[config.mk]
export PLATFORM = asap7
export DESIGN_NAME = chnl_fifo_reader_flat
export DESIGN_NICKNAME = d
export VERILOG_FILES = /design/src/rtl/chnl_fifo_reader_if.sv /design/src/rtl/chnl_fifo_reader.sv /design/src/flat_wrapper.sv
export SDC_FILE = /design/constraint.sdc
export NUM_CORES = 1
export LEC_CHECK = 0
export ABC_AREA = 1
export BUFFER_PORTS_ARGS = -buffer_cell BUFx2_ASAP7_75t_R
export CELL_PAD_IN_SITES_DETAIL_PLACEMENT = 1
export CELL_PAD_IN_SITES_GLOBAL_PLACEMENT = 2
export CORE_MARGIN = 1
export CORE_UTILIZATION = 25
export CORNER = TC
export DETAILED_ROUTE_END_ITERATION = 8
export PLACE_DENSITY = 0.82
export SLEW_MARGIN = 25
export SYNTH_ARGS = -nofsm -noshare
export SYNTH_HDL_FRONTEND = slang
export SYNTH_SLANG_ARGS = --single-unit
export TNS_END_PERCENT = 100
[constraint.sdc]
# times in ps, capacitances in fF
create_clock -name clk -period 260 [get_ports clk]
set_clock_uncertainty 5 [all_clocks]
set_input_delay 52 -clock clk [delete_from_list [all_inputs] [get_ports clk]]
set_output_delay 52 -clock clk [all_outputs]
set_load 0.5 [all_outputs]
[src/rtl/chnl_fifo_reader_if.sv]
// Channel FIFO reader bundle: FIFO read port, formatter request/grant and
// the valid/ready word stream, plus the channel control inputs.
// The reader is the master; the FIFO and formatter side is the slave.
interface chnl_fifo_reader_if #(
  parameter int FIFO_WIDE     = 32,
  parameter int FIFO_PTR_WIDE = 3
);
  // channel control
  logic                     chnl_en;
  logic [1:0]               pkt_len_sel;

  // FIFO read port
  logic                     fifo_empty;
  logic [FIFO_PTR_WIDE:0]   fifo_slack;
  logic [FIFO_WIDE-1:0]     fifo_data_out;
  logic                     fifo_rd_en;

  // formatter request / grant
  logic                     fmt_req;
  logic                     fmt_grant;

  // formatter word stream
  logic                     fmt_valid;
  logic                     fmt_ready;
  logic [FIFO_WIDE-1:0]     fmt_data;
  logic                     fmt_start;
  logic                     fmt_end;

  modport master (
    input  chnl_en, pkt_len_sel,
    input  fifo_empty, fifo_slack, fifo_data_out,
    output fifo_rd_en,
    output fmt_req,
    input  fmt_grant,
    output fmt_valid, fmt_data, fmt_start, fmt_end,
    input  fmt_ready
  );

  modport slave (
    output chnl_en, pkt_len_sel,
    output fifo_empty, fifo_slack, fifo_data_out,
    input  fifo_rd_en,
    input  fmt_req,
    output fmt_grant,
    input  fmt_valid, fmt_data, fmt_start, fmt_end,
    output fmt_ready
  );
endinterface

[src/rtl/chnl_fifo_reader.sv]
// Read-side consumer for one channel FIFO. Waits until a whole packet is
// buffered, requests the formatter, and after the grant drains exactly one
// packet through a valid/ready stream with first/last word markers.
// fmt_data is taken straight from the FIFO read data register, so a word is
// presented the cycle after its read strobe and held until the next read.
module chnl_fifo_reader #(
  parameter int FIFO_DEPTH    = 8,
  parameter int FIFO_WIDE     = 32,
  parameter int FIFO_PTR_WIDE = 3
) (
  input  logic                clk,
  input  logic                rst_n,
  chnl_fifo_reader_if.master  bus
);

  localparam int CW = FIFO_PTR_WIDE + 1;
  localparam logic [CW-1:0] DEPTH_C = CW'(FIFO_DEPTH);

  typedef enum logic [1:0] {
    IDLE = 2'd0,
    REQ  = 2'd1,
    SEND = 2'd2
  } state_t;

  state_t          state_reg,   state_next;
  logic [CW-1:0]   plen_reg,    plen_next;
  logic [CW-1:0]   rd_left_reg, rd_left_next;
  logic            pend_reg,    pend_next;
  logic            start_reg,   start_next;
  logic            end_reg,     end_next;

  logic [CW-1:0]   occ;
  logic [CW-1:0]   plen_dec;
  logic            rd_en;
  logic            word_xfer;

  // Buffered word count and the packet length selected by the current code.
  assign occ      = DEPTH_C - bus.fifo_slack;
  assign plen_dec = CW'(1) << bus.pkt_len_sel;

  // A word leaves the block whenever a presented word meets ready.
  assign word_xfer = pend_reg & bus.fmt_ready;

  // State register and per-packet bookkeeping; reset aborts any packet.
  always_ff @(posedge clk or negedge rst_n) begin
    if (!rst_n) begin
      state_reg   <= IDLE;
      plen_reg    <= '0;
      rd_left_reg <= '0;
      pend_reg    <= 1'b0;
      start_reg   <= 1'b0;
      end_reg     <= 1'b0;
    end else begin
      state_reg   <= state_next;
      plen_reg    <= plen_next;
      rd_left_reg <= rd_left_next;
      pend_reg    <= pend_next;
      start_reg   <= start_next;
      end_reg     <= end_next;
    end
  end

  // Next-state, read issue and word tagging.
  always_comb begin
    state_next   = state_reg;
    plen_next    = plen_reg;
    rd_left_next = rd_left_reg;
    start_next   = start_reg;
    end_next     = end_reg;
    rd_en        = 1'b0;

    case (state_reg)
      IDLE: begin
        // Length is frozen here so a later pkt_len_sel change cannot
        // disturb the packet in flight.
        if (bus.chnl_en && (occ >= plen_dec)) begin
          state_next = REQ;
          plen_next  = plen_dec;
        end
      end

      REQ: begin
        // A grant arriving together with chnl_en falling is honoured: the
        // formatter has already committed its slot to this channel.
        if (bus.fmt_grant) begin
          state_next   = SEND;
          rd_left_next = plen_reg;
        end else if (!bus.chnl_en) begin
          state_next = IDLE;
        end
      end

      SEND: begin
        // Read only when a word is still owed, the FIFO has data, and the
        // output slot is free or being emptied this cycle. An empty FIFO
        // here just stalls until data shows up.
        rd_en = (rd_left_reg != '0) & ~bus.fifo_empty & (~pend_reg | bus.fmt_ready);
        if (rd_en) begin
          rd_left_next = rd_left_reg - CW'(1);
          start_next   = (rd_left_reg == plen_reg);
          end_next     = (rd_left_reg == CW'(1));
        end
        // The last word was read when rd_left hit zero, so no read can be
        // racing this exit.
        if (word_xfer && end_reg) begin
          state_next = IDLE;
        end
      end

      default: begin
        state_next = IDLE;
      end
    endcase

    // Output slot stays occupied until the formatter takes the word.
    pend_next = rd_en | (pend_reg & ~bus.fmt_ready);
  end

  // Outputs: request is a decode of the state register, markers are only
  // meaningful while a word is presented.
  assign bus.fifo_rd_en = rd_en;
  assign bus.fmt_req    = (state_reg == REQ);
  assign bus.fmt_valid  = pend_reg;
  assign bus.fmt_data   = bus.fifo_data_out;
  assign bus.fmt_start  = pend_reg & start_reg;
  assign bus.fmt_end    = pend_reg & end_reg;

endmodule

[src/flat_wrapper.sv]
// flat-port wrapper written by rule: the top's interface ports become plain ports
module chnl_fifo_reader_flat 
#(
  parameter int FIFO_DEPTH    = 8,
  parameter int FIFO_WIDE     = 32,
  parameter int FIFO_PTR_WIDE = 3
)
  (clk, rst_n, bus_chnl_en, bus_pkt_len_sel, bus_fifo_empty, bus_fifo_slack, bus_fifo_data_out, bus_fifo_rd_en, bus_fmt_req, bus_fmt_grant, bus_fmt_valid, bus_fmt_data, bus_fmt_start, bus_fmt_end, bus_fmt_ready);
  chnl_fifo_reader_if #(.FIFO_WIDE(FIFO_WIDE), .FIFO_PTR_WIDE(FIFO_PTR_WIDE)) bus_i ();
  input  logic clk;
  input  logic rst_n;
  input wire logic [$bits(bus_i.chnl_en)-1:0] bus_chnl_en;
  input wire logic [$bits(bus_i.pkt_len_sel)-1:0] bus_pkt_len_sel;
  input wire logic [$bits(bus_i.fifo_empty)-1:0] bus_fifo_empty;
  input wire logic [$bits(bus_i.fifo_slack)-1:0] bus_fifo_slack;
  input wire logic [$bits(bus_i.fifo_data_out)-1:0] bus_fifo_data_out;
  output wire logic [$bits(bus_i.fifo_rd_en)-1:0] bus_fifo_rd_en;
  output wire logic [$bits(bus_i.fmt_req)-1:0] bus_fmt_req;
  input wire logic [$bits(bus_i.fmt_grant)-1:0] bus_fmt_grant;
  output wire logic [$bits(bus_i.fmt_valid)-1:0] bus_fmt_valid;
  output wire logic [$bits(bus_i.fmt_data)-1:0] bus_fmt_data;
  output wire logic [$bits(bus_i.fmt_start)-1:0] bus_fmt_start;
  output wire logic [$bits(bus_i.fmt_end)-1:0] bus_fmt_end;
  input wire logic [$bits(bus_i.fmt_ready)-1:0] bus_fmt_ready;
  assign bus_i.chnl_en = bus_chnl_en;
  assign bus_i.pkt_len_sel = bus_pkt_len_sel;
  assign bus_i.fifo_empty = bus_fifo_empty;
  assign bus_i.fifo_slack = bus_fifo_slack;
  assign bus_i.fifo_data_out = bus_fifo_data_out;
  assign bus_fifo_rd_en = bus_i.fifo_rd_en;
  assign bus_fmt_req = bus_i.fmt_req;
  assign bus_i.fmt_grant = bus_fmt_grant;
  assign bus_fmt_valid = bus_i.fmt_valid;
  assign bus_fmt_data = bus_i.fmt_data;
  assign bus_fmt_start = bus_i.fmt_start;
  assign bus_fmt_end = bus_i.fmt_end;
  assign bus_i.fmt_ready = bus_fmt_ready;
  chnl_fifo_reader #(.FIFO_DEPTH(FIFO_DEPTH), .FIFO_WIDE(FIFO_WIDE), .FIFO_PTR_WIDE(FIFO_PTR_WIDE)) u_core (.clk(clk), .rst_n(rst_n), .bus(bus_i));
endmodule
==> results.json, run 1 <==
{
  "outcome": "complete, but fails checks",
  "violations": "setup timing",
  "gp_congestion": 0.487,
  "ys_seq_area_frac": 0.276,
  "avgRoutedWirePerCell_um": 1.22,
  "drive_gt1_frac": 0.307,
  "fin_setup_tns_ps": -17.8,
  "whs_ps": 4.15,
  "drtIter0Drc": 7,
  "netlist.area_leader.share": 0.276,
  "finalSetupViolCount": 1,
  "gr-usage-all-layers": 0.0336,
  "diodes": 0,
  "core_um2": 67.8,
  "worstMarginPinSlew_ps": 60.7,
  "hpwl_um": 241,
  "fin_crit_ps": 278,
  "fin_ws_ps": -17.8,
  "power_density_mw_per_mm2": 19200,
  "cap_violations": 0,
  "placementRows": 30,
  "grt_pass1_vias": 1137,
  "fin_crit_sh": 1.07,
  "cellLeakagePower_nw": 13.1,
  "hold_violations": 0,
  "fp.dieH_um": 10.4,
  "dr_wl_m4_um": 25,
  "path_clk_slew_ps": 25,
  "m3WireLength_um": 131,
  "initial_core_util": 0.263,
  "design.die.area_um2": 109,
  "rrSetupSlack_ps": 25,
  "area_delta_synth_final_pct": 12.5,
  "yosysTopAreaCell": "DFFASRHQNx1",
  "rsz0062_at_grt": "yes",
  "crit_path_start_kind": "register",
  "worstPathArrival_ps": 221,
  "max-slew-margin-rel": 0.810,
  "min_path_type": "in2async",
  "cts_hold_buf": 0,
  "synth-seq-cells": 13,
  "firstDrtPassIters": 2,
  "wl_m2_um": 107,
  "layout_commonest_cell": "INVx1",
  "htreeDepth": 1,
  "slew_violations": 0,
  "clkSinkCount": 13,
  "cts_tree": "done",
  "syn_avg_cell_area_um2": 0.114,
  "max_freq_ghz": 3.60,
  "nets": 211,
  "drcViolationCount": 0,
  "wirelength_um": 276,
  "overflow": 0,
  "die_width_um": 10.4,
  "crit_required_ps": 203,
  "endpoint_kind": "output pin",
  "synth_cells": 156,
  "synth_area_leaders": "DFFASRHQNx1 (28%), BUFx2 (13%), OAI21x1 (10%), NAND2x1 (6.9%), INVx1 (6.1%)",
  "clk_latency_ps": 42,
  "numCtsBuffers": 3,
  "viasPerCell": 4.93,
  "ys_types": 24,
  "critPathKind": "reg2out",
  "clk_path_buf_depth": 2,
  "portBuffers": 16,
  "irDropWorstVdd_v": 0.00263,
  "layout_common_cells": "INVx1 (25), BUFx2 (19), OAI21x1 (16), NAND2x1 (14)",
  "drtAntennaViolNets": 0,
  "crit_fanout": 2,
  "vias": 1115,
  "yosysWarnings": 1,
  "finalCoreUtilization": 0.296,
  "grt_pass1_wl_um": 487,
  "root_buffer": "BUFx2",
  "synth_area_um2": 17.8,
  "pin_count": 81,
  "grt_max_degree": 14
}
-- layer usage --
layer	GRT usage	vias up	part of all wire
M7	0	-	0
M6	0.00533	0	0.0036
M5	0.00955	18	0.036
M4	0.0165	39	0.091
M3	0.0662	37	0.47
M2	0.0688	562	0.39
M1	-	459	-
-- cell usage after synthesis --
cell type,number
AND4x1,1
BUFx3,1
OAI21x1,16
AOI21x1,8
BUFx6f,1
NAND3x1,6
DFFASRHQNx1,13
NAND2x2,2
TIEHIx1,1
NAND2x1,14
BUFx2,32
XNOR2x2,1
XOR2x2,6
NOR2x2,2
OA211x2,1
OA21x2,1
OR4x1,1
INVx1,25
NOR2x1,9
AND2x2,4
AO21x1,6
AOI22x1,1
INVx2,2
AND3x1,2
-- cell families after synthesis --
family | Yosys count | share of synthesized area
AND/OR/NAND/NOR | 41 | 0.240
AO/OA/AOI/OAI | 33 | 0.207
other | 1 | 0.00245
buffers and inverters | 61 | 0.212
flip-flops | 13 | 0.276
XOR/XNOR | 7 | 0.0629
-- where the power goes --
| part | total [mW] | internal (mW) | switching, mW |
|---|---|---|---|
| clock | 0.0355 | 0.0156 | 0.0198 |
| combinational | 0.235 | 0.116 | 0.119 |
| sequential | 0.116 | 0.0926 | 0.0233 |
| total | 0.386 | 0.224 | 0.162 |
-- cell type report --
cell class | count | area, um2
Timing Repair Buffer | 28 | 2.23
Sequential cell | 13 | 4.93
Clock buffer | 4 | 0.292
Multi-Input combinational cell | 81 | 9.10
Fill cell | 402 | 47.7
Inverter | 27 | 1.21
Tap cell | 60 | 1.75
Tie cell | 13 | 0.569
-- worst max-delay path, cell delays in order, from the launching register on --
cell         delay [ps]
DFFASRHQNx1          68
INVx2                16
NOR2x2               11
OA211x2              39
OAI21x1              11
INVx1                14
BUFx3                19
-- final timing paths --
| check | from | to | cells past startpoint |
|---|---|---|---|
| min | rst_n | u_core.rd_left_reg[2] | 1 |
| max in group asynchronous | rst_n | u_core.plen_reg[1] | 1 |
| min reg2reg | u_core.end_reg | u_core.end_reg | 2 |
| max | u_core.state_reg[0] | bus_fifo_rd_en | 6 |
| min in group clk | bus_fmt_ready | u_core.bus.fmt_valid | 2 |
| max reg2reg | u_core.rd_left_reg[1] | u_core.end_reg | 8 |
-- repair_timing --
action,4_1_cts,5_1_grt
setup endpoints to repair,1,1
resized for setup,1,0
setup buffers,2,0
-- metrics by stage --
step | worst slack (ps) | total power [mW] | std cells | cell area [um2]
2_1_floorplan | 11.3 | 0.309 | 168 | 18.4
3_3_place_gp | 3.02 | 0.349 | 220 | 19.6
3_5_place_dp | 0.565 | 0.351 | 220 | 19.6
4_1_cts | -19.7 | 0.390 | 226 | 20.1
5_1_grt | -27.6 | 0.405 | 226 | 20.1
6_report | -17.8 | 0.386 | 226 | 20.1
Note: power is estimated with default switching activity, not from simulation.
==> run 2, diff against run 1 <==
Settings changed: ABC_AREA 1 to default, CORE_UTILIZATION 25 to 23, GPL_ROUTABILITY_DRIVEN from default to 0, PLACE_DENSITY 0.82 to 0.81.
==> run 2 against run 1 <==
  * The flow still finishes with violations (setup timing)
  * Routed wire length is 4.0% lower
  * Via count fell by 6.5%
  * Critical path depth down 2
  * Sequential share of layout area grew 3.5 points
  * Setup slack gained 8.8 ps
  * Maximum frequency increased by 3.3%
  * Combinational power fell by 20%
  * Final area shrank 12%
  * Clock-buffer cell count unchanged
  * Global-route usage increased by 0.13 points
==> results.json, run 2 <==
{
  "max_freq_ghz": 3.72,
  "total_power_mw": 0.359,
  "cp_top_family": "flip-flops",
  "rrSetupSlack_ps": 6,
  "synth_ff_type": "DFFASRHQNx1",
  "hpwl_um": 213,
  "htreeDepth": 1,
  "initial_core_util": 0.237,
  "cap_violations": 0,
  "worstPathArrival_ps": 212,
  "viasPerCell": 5.40,
  "fin_crit_ps": 269,
  "core_um2": 62.2,
  "wl_m2_um": 94,
  "max-slew-margin-rel": 0.798,
  "fin_crit_sh": 1.03,
  "numCtsBuffers": 3,
  "area_delta_synth_final_pct": 19.1,
  "ys_types": 28,
  "slew_violations": 0,
  "drtIter0Drc": 4,
  "die_width_um": 10.0,
  "drive_gt1_frac": 0.407,
  "wirelength_um": 265,
  "m3WireLength_um": 132,
  "overflow": 0,
  "synth_area_leaders": "DFFASRHQNx1 (33%), BUFx2 (16%), OAI21x1 (7.1%), NOR2x1 (4.7%), XOR2x2 (4.3%)",
  "firstDrtPassIters": 2,
  "endpoint_kind": "output pin",
  "crit_required_ps": 203,
  "root_buffer": "BUFx2",
  "layout_common_cells": "BUFx2 (18), BUFx3 (18), DFFASRHQNx1 (13), TIEHIx1 (13), INVx1 (10)",
  "worstMarginPinSlew_ps": 64.5,
  "portBuffers": 16,
  "cp_num_buf_inv": 2,
  "dr_wl_m4_um": 15,
  "min_path_type": "in2async",
  "critPathKind": "reg2out",
  "fin_cells": 193,
  "drcViolationCount": 0,
  "cts_tree": "done",
  "path_clk_slew_ps": 27,
  "drtAntennaViolNets": 0,
  "hold_violations": 0,
  "grt_pass1_vias": 1050,
  "gr-usage-all-layers": 0.0349,
  "finalSetupViolCount": 1,
  "placementRows": 29,
  "pin_count": 81,
  "outcome": "complete, but fails checks",
  "netlist.area_leader.share": 0.334,
  "nets": 180,
  "synth_commonest_cells": "BUFx2 (33), DFFASRHQNx1 (13), INVx1 (10)",
  "placed_cells": 182,
  "violations": "setup timing",
  "synth_area_um2": 14.8,
  "slowest_stage": "DFFASRHQNx1",
  "yosysTopAreaCell": "DFFASRHQNx1",
  "rsz0062_at_grt": "yes",
  "power_density_mw_per_mm2": 20400,
  "vias": 1043,
  "irDropWorstVdd_v": 0.00298,
  "clkSinkCount": 13,
  "syn_avg_cell_area_um2": 0.123,
  "synth_cells": 120,
  "clk_path_buf_depth": 2,
  "ys_seq_area_frac": 0.334,
  "avgRoutedWirePerCell_um": 1.37,
  "design.die.area_um2": 100,
  "synth-seq-cells": 13,
  "fin_ws_ps": -8.99,
  "diodes": 0,
  "cellLeakagePower_nw": 12.1,
  "crit_path_start_kind": "register",
  "clk_latency_ps": 42,
  "yosysWarnings": 1,
  "path_cells": "INVx4, OR4x2, NOR2x2, BUFx3",
  "grt_max_degree": 14,
  "grt_pass1_wl_um": 463,
  "postSynth.asyncResetShare": 1.00,
  "crit_fanout": 3,
  "fp.dieH_um": 10.0,
  "cp_slowest_stage_delay_ps": 73,
  "yosysMostFrequentCell": "BUFx2"
}
==> run 2: what timing repair did <==
action	CTS	global route
pin swaps	2	3
setup buffers	4	3
hold buffers	0	0
resized for setup	2	0
setup endpoints to repair	1	3
gates cloned	0	0
==> run 2: through the flow <==
stage | hold slack (ps) | area [um2] | TNS [ps] | worst slack [ps] | utilization
floorplan | 25.8 | 15.3 | 0 | 13.2 | -
global placement | 53.8 | 16.5 | 0 | 10.9 | 0.265
detailed placement | 54.4 | 16.5 | 0 | 6.96 | 0.265
CTS | 2.36 | 17.3 | -11.7 | -11.7 | 0.278
global route | 0.933 | 17.6 | -18.4 | -17.8 | 0.283
finish | 3.31 | 17.6 | -8.99 | -8.99 | 0.283
==> run 2: path summary, 6_finish.rpt <==
path                                          to  depth (start not counted)            startpoint
setup / recovery                  bus_fifo_rd_en                          4   u_core.state_reg[0]
hold / removal             u_core.rd_left_reg[3]                          1                 rst_n
setup reg to reg           u_core.rd_left_reg[2]                          6  u_core.bus.fmt_valid
hold reg to reg                 u_core.start_reg                          1      u_core.start_reg
max in group asynchronous  u_core.rd_left_reg[0]                          1                 rst_n
min in group clk             u_core.state_reg[1]                          3         bus_fmt_ready
==> run 2: cell families (layout without fill, tap and decap cells) <==
logic type,after synthesis,after routing,share of synthesized area
compound gates,21,21,0.172
xor+xnor,5,5,0.0543
buf+inv,45,48,0.208
flops,13,13,0.334
other cells,1,13,0.00296
simple gates,35,35,0.228
==> run 2: worst reg2reg max path, stage by stage (launching register included) <==
cell and delay [ps]:
DFFASRHQNx1 65, NOR2x1 19, OR4x2 51, BUFx3 24, OAI21x1 28, OAI21x1 25, AO32x1 34
==> run 2: cell type report <==
type / count / area, um2
tap: 58 / 1.69
clock buffer: 4 / 0.423
tie: 13 / 0.569
timing repair buffer: 33 / 2.67
multi-input combinational: 61 / 6.77
fill: 341 / 44.6
inverter: 11 / 0.525
sequential: 13 / 4.93
==> run 2: where the power goes <==
group / switching (mW) / leakage (nW) / internal (mW)
combinational: 0.0834 / 9.47 / 0.106
sequential: 0.0274 / 2.14 / 0.0940
clock: 0.0204 / 0.512 / 0.0279
==> run 2: routing by layer <==
layer  track usage  part of all wire
M7               0                 0
M6         0.00397                 0
M5          0.0204             0.083
M4         0.00612             0.057
M3          0.0717              0.50
M2          0.0693              0.35
==> run 3, diff against run 2 <==
Settings changed: CORE_UTILIZATION 23 to 21, PLACE_DENSITY 0.81 to 0.78.
Clock period 260 ps to 220 ps, I/O delays scaled along.
==> run 3 against run 2 <==
  * Register-to-register slack got worse by 41 ps
  * Flip-flop and latch count did not move
  * The run still ends with setup timing unresolved
  * Clock power fell by 13%
==> results.json, run 3 (synthesis gave the netlist of run 2 again) <==
{
  "outcome": "complete, but fails checks",
  "violations": "setup timing",
  "placementRows": 30,
  "layout_common_cells": "BUFx3 (32), BUFx2 (17), DFFASRHQNx1 (13), TIEHIx1 (13)",
  "numCtsBuffers": 3,
  "grt_pass1_vias": 1051,
  "gr-usage-all-layers": 0.0320,
  "place_area_um2": 18.0,
  "crit_required_ps": 171,
  "endpoint_kind": "output pin",
  "finalCoreUtilization": 0.280,
  "fin_crit_ps": 258,
  "wl_m2_um": 105,
  "firstDrtPassIters": 2,
  "overflow": 0,
  "drtIter0Drc": 9,
  "grt_pass1_wl_um": 454,
  "viasPerCell": 5.17,
  "final_area_um2": 18.9,
  "drtAntennaViolNets": 0,
  "rsz0062_at_grt": "yes",
  "placed_cells": 199,
  "area_delta_synth_final_pct": 28.0,
  "power_density_mw_per_mm2": 23600,
  "fp.dieH_um": 10.4,
  "core_um2": 67.4,
  "hold_violations": 0,
  "slew_violations": 0,
  "drive_gt1_frac": 0.470,
  "fin_crit_sh": 1.17,
  "cellLeakagePower_nw": 14.2,
  "layout_commonest_cell": "BUFx3",
  "clkSinkCount": 13,
  "root_buffer": "BUFx2",
  "hpwl_um": 225,
  "cap_violations": 0,
  "crit_path_start_kind": "register",
  "reg2reg_from": "u_core.state_reg[0]",
  "initial_core_util": 0.219,
  "worstMarginPinSlew_ps": 59.0,
  "portBuffers": 16,
  "crit_fanout": 3,
  "fin_cells": 209,
  "clk_latency_ps": 42,
  "grt_max_degree": 14,
  "max-slew-margin-rel": 0.815,
  "ff_latch_area_um2": 4.93,
  "drcViolationCount": 0,
  "rrSetupSlack_ps": -35,
  "htreeDepth": 1,
  "wirelength_um": 274,
  "dr_wl_m4_um": 14,
  "multiInputGateArea_um2": 6.77,
  "ff2ff_path_depth": 6,
  "reg2reg_to": "u_core.rd_left_reg[2]",
  "finalSetupViolCount": 12,
  "design.die.area_um2": 108,
  "vias": 1080,
  "m3WireLength_um": 133,
  "critPathKind": "reg2out",
  "diodes": 0,
  "avgRoutedWirePerCell_um": 1.31,
  "nets": 194,
  "irDropWorstVdd_v": 0.00385,
  "max_freq_ghz": 3.87,
  "fillers": 370,
  "fin_ws_ps": -38.2,
  "worstPathArrival_ps": 209,
  "clk_path_buf_depth": 2,
  "path_clk_slew_ps": 25,
  "min_path_type": "in2async",
  "die_width_um": 10.4,
  "cts_tree": "done",
  "pin_count": 81
}
[run 3: worst max path at each step]
stage / from / endpoint / cells after the start
3_3_place_gp: bus_fifo_slack[1] / u_core.plen_reg[2] / 6
6_report: u_core.state_reg[0] / bus_fifo_rd_en / 4
2_1_floorplan: u_core.bus.fmt_valid / u_core.rd_left_reg[1] / 5
4_1_cts: u_core.state_reg[0] / bus_fifo_rd_en / 4
5_1_grt: u_core.state_reg[0] / bus_fifo_rd_en / 4
3_5_place_dp: bus_fifo_slack[2] / u_core.plen_reg[0] / 6
[run 3: worst max-delay path: stages, from the launching register on]
cell	delay [ps]
DFFASRHQNx1	72
INVx4	12
OR4x2	49
NOR2x2	15
BUFx3	18
[run 3: final cells by class]
| cell class | count | area share |
|---|---|---|
| clock buffers | 4 | 0.0154 |
| inverters | 11 | 0.0286 |
| tie cells | 13 | 0.0301 |
| multi-input cells | 61 | 0.358 |
| repair buffers | 47 | 0.214 |
| well taps | 60 | 0.0927 |
| flip-flops and latches | 13 | 0.261 |
[run 3: per-stage QoR]
stage	power [mW]	setup slack (ps)	TNS, ps	hold WS [ps]
2_1_floorplan	0.308	-23.9	-64.5	17.8
3_3_place_gp	0.391	-21.5	-165	46.8
3_5_place_dp	0.393	-23.2	-160	46.8
4_1_cts	0.445	-43.8	-215	10.7
5_1_grt	0.466	-45.7	-256	9.37
6_report	0.446	-38.2	-185	10.9
[run 3: what timing repair did]
action / in CTS / in global routing
hold buffers: 1 / 0
gates resized for setup: 3 / 2
pin swaps: 10 / 5
setup buffers: 3 / 2
endpoints found under the hold margin: 13 / 0
gates cloned: 0 / 0
setup endpoints to repair: 11 / 14
[run 3: power by group]
group	internal, mW	switching, mW	total, mW	leakage, nW
combinational	0.155	0.112	0.267	11.8
sequential	0.111	0.0256	0.137	2.14
clock	0.0185	0.0234	0.0419	0.273
[run 3: metal layers]
layer,global-route usage,vias up,share of wire
M1,-,417,-
M4,0.00446,72,0.051
M3,0.0659,31,0.49
M7,0,-,0
M5,0.0217,8,0.073
M2,0.0626,552,0.38
M6,0.00239,0,0
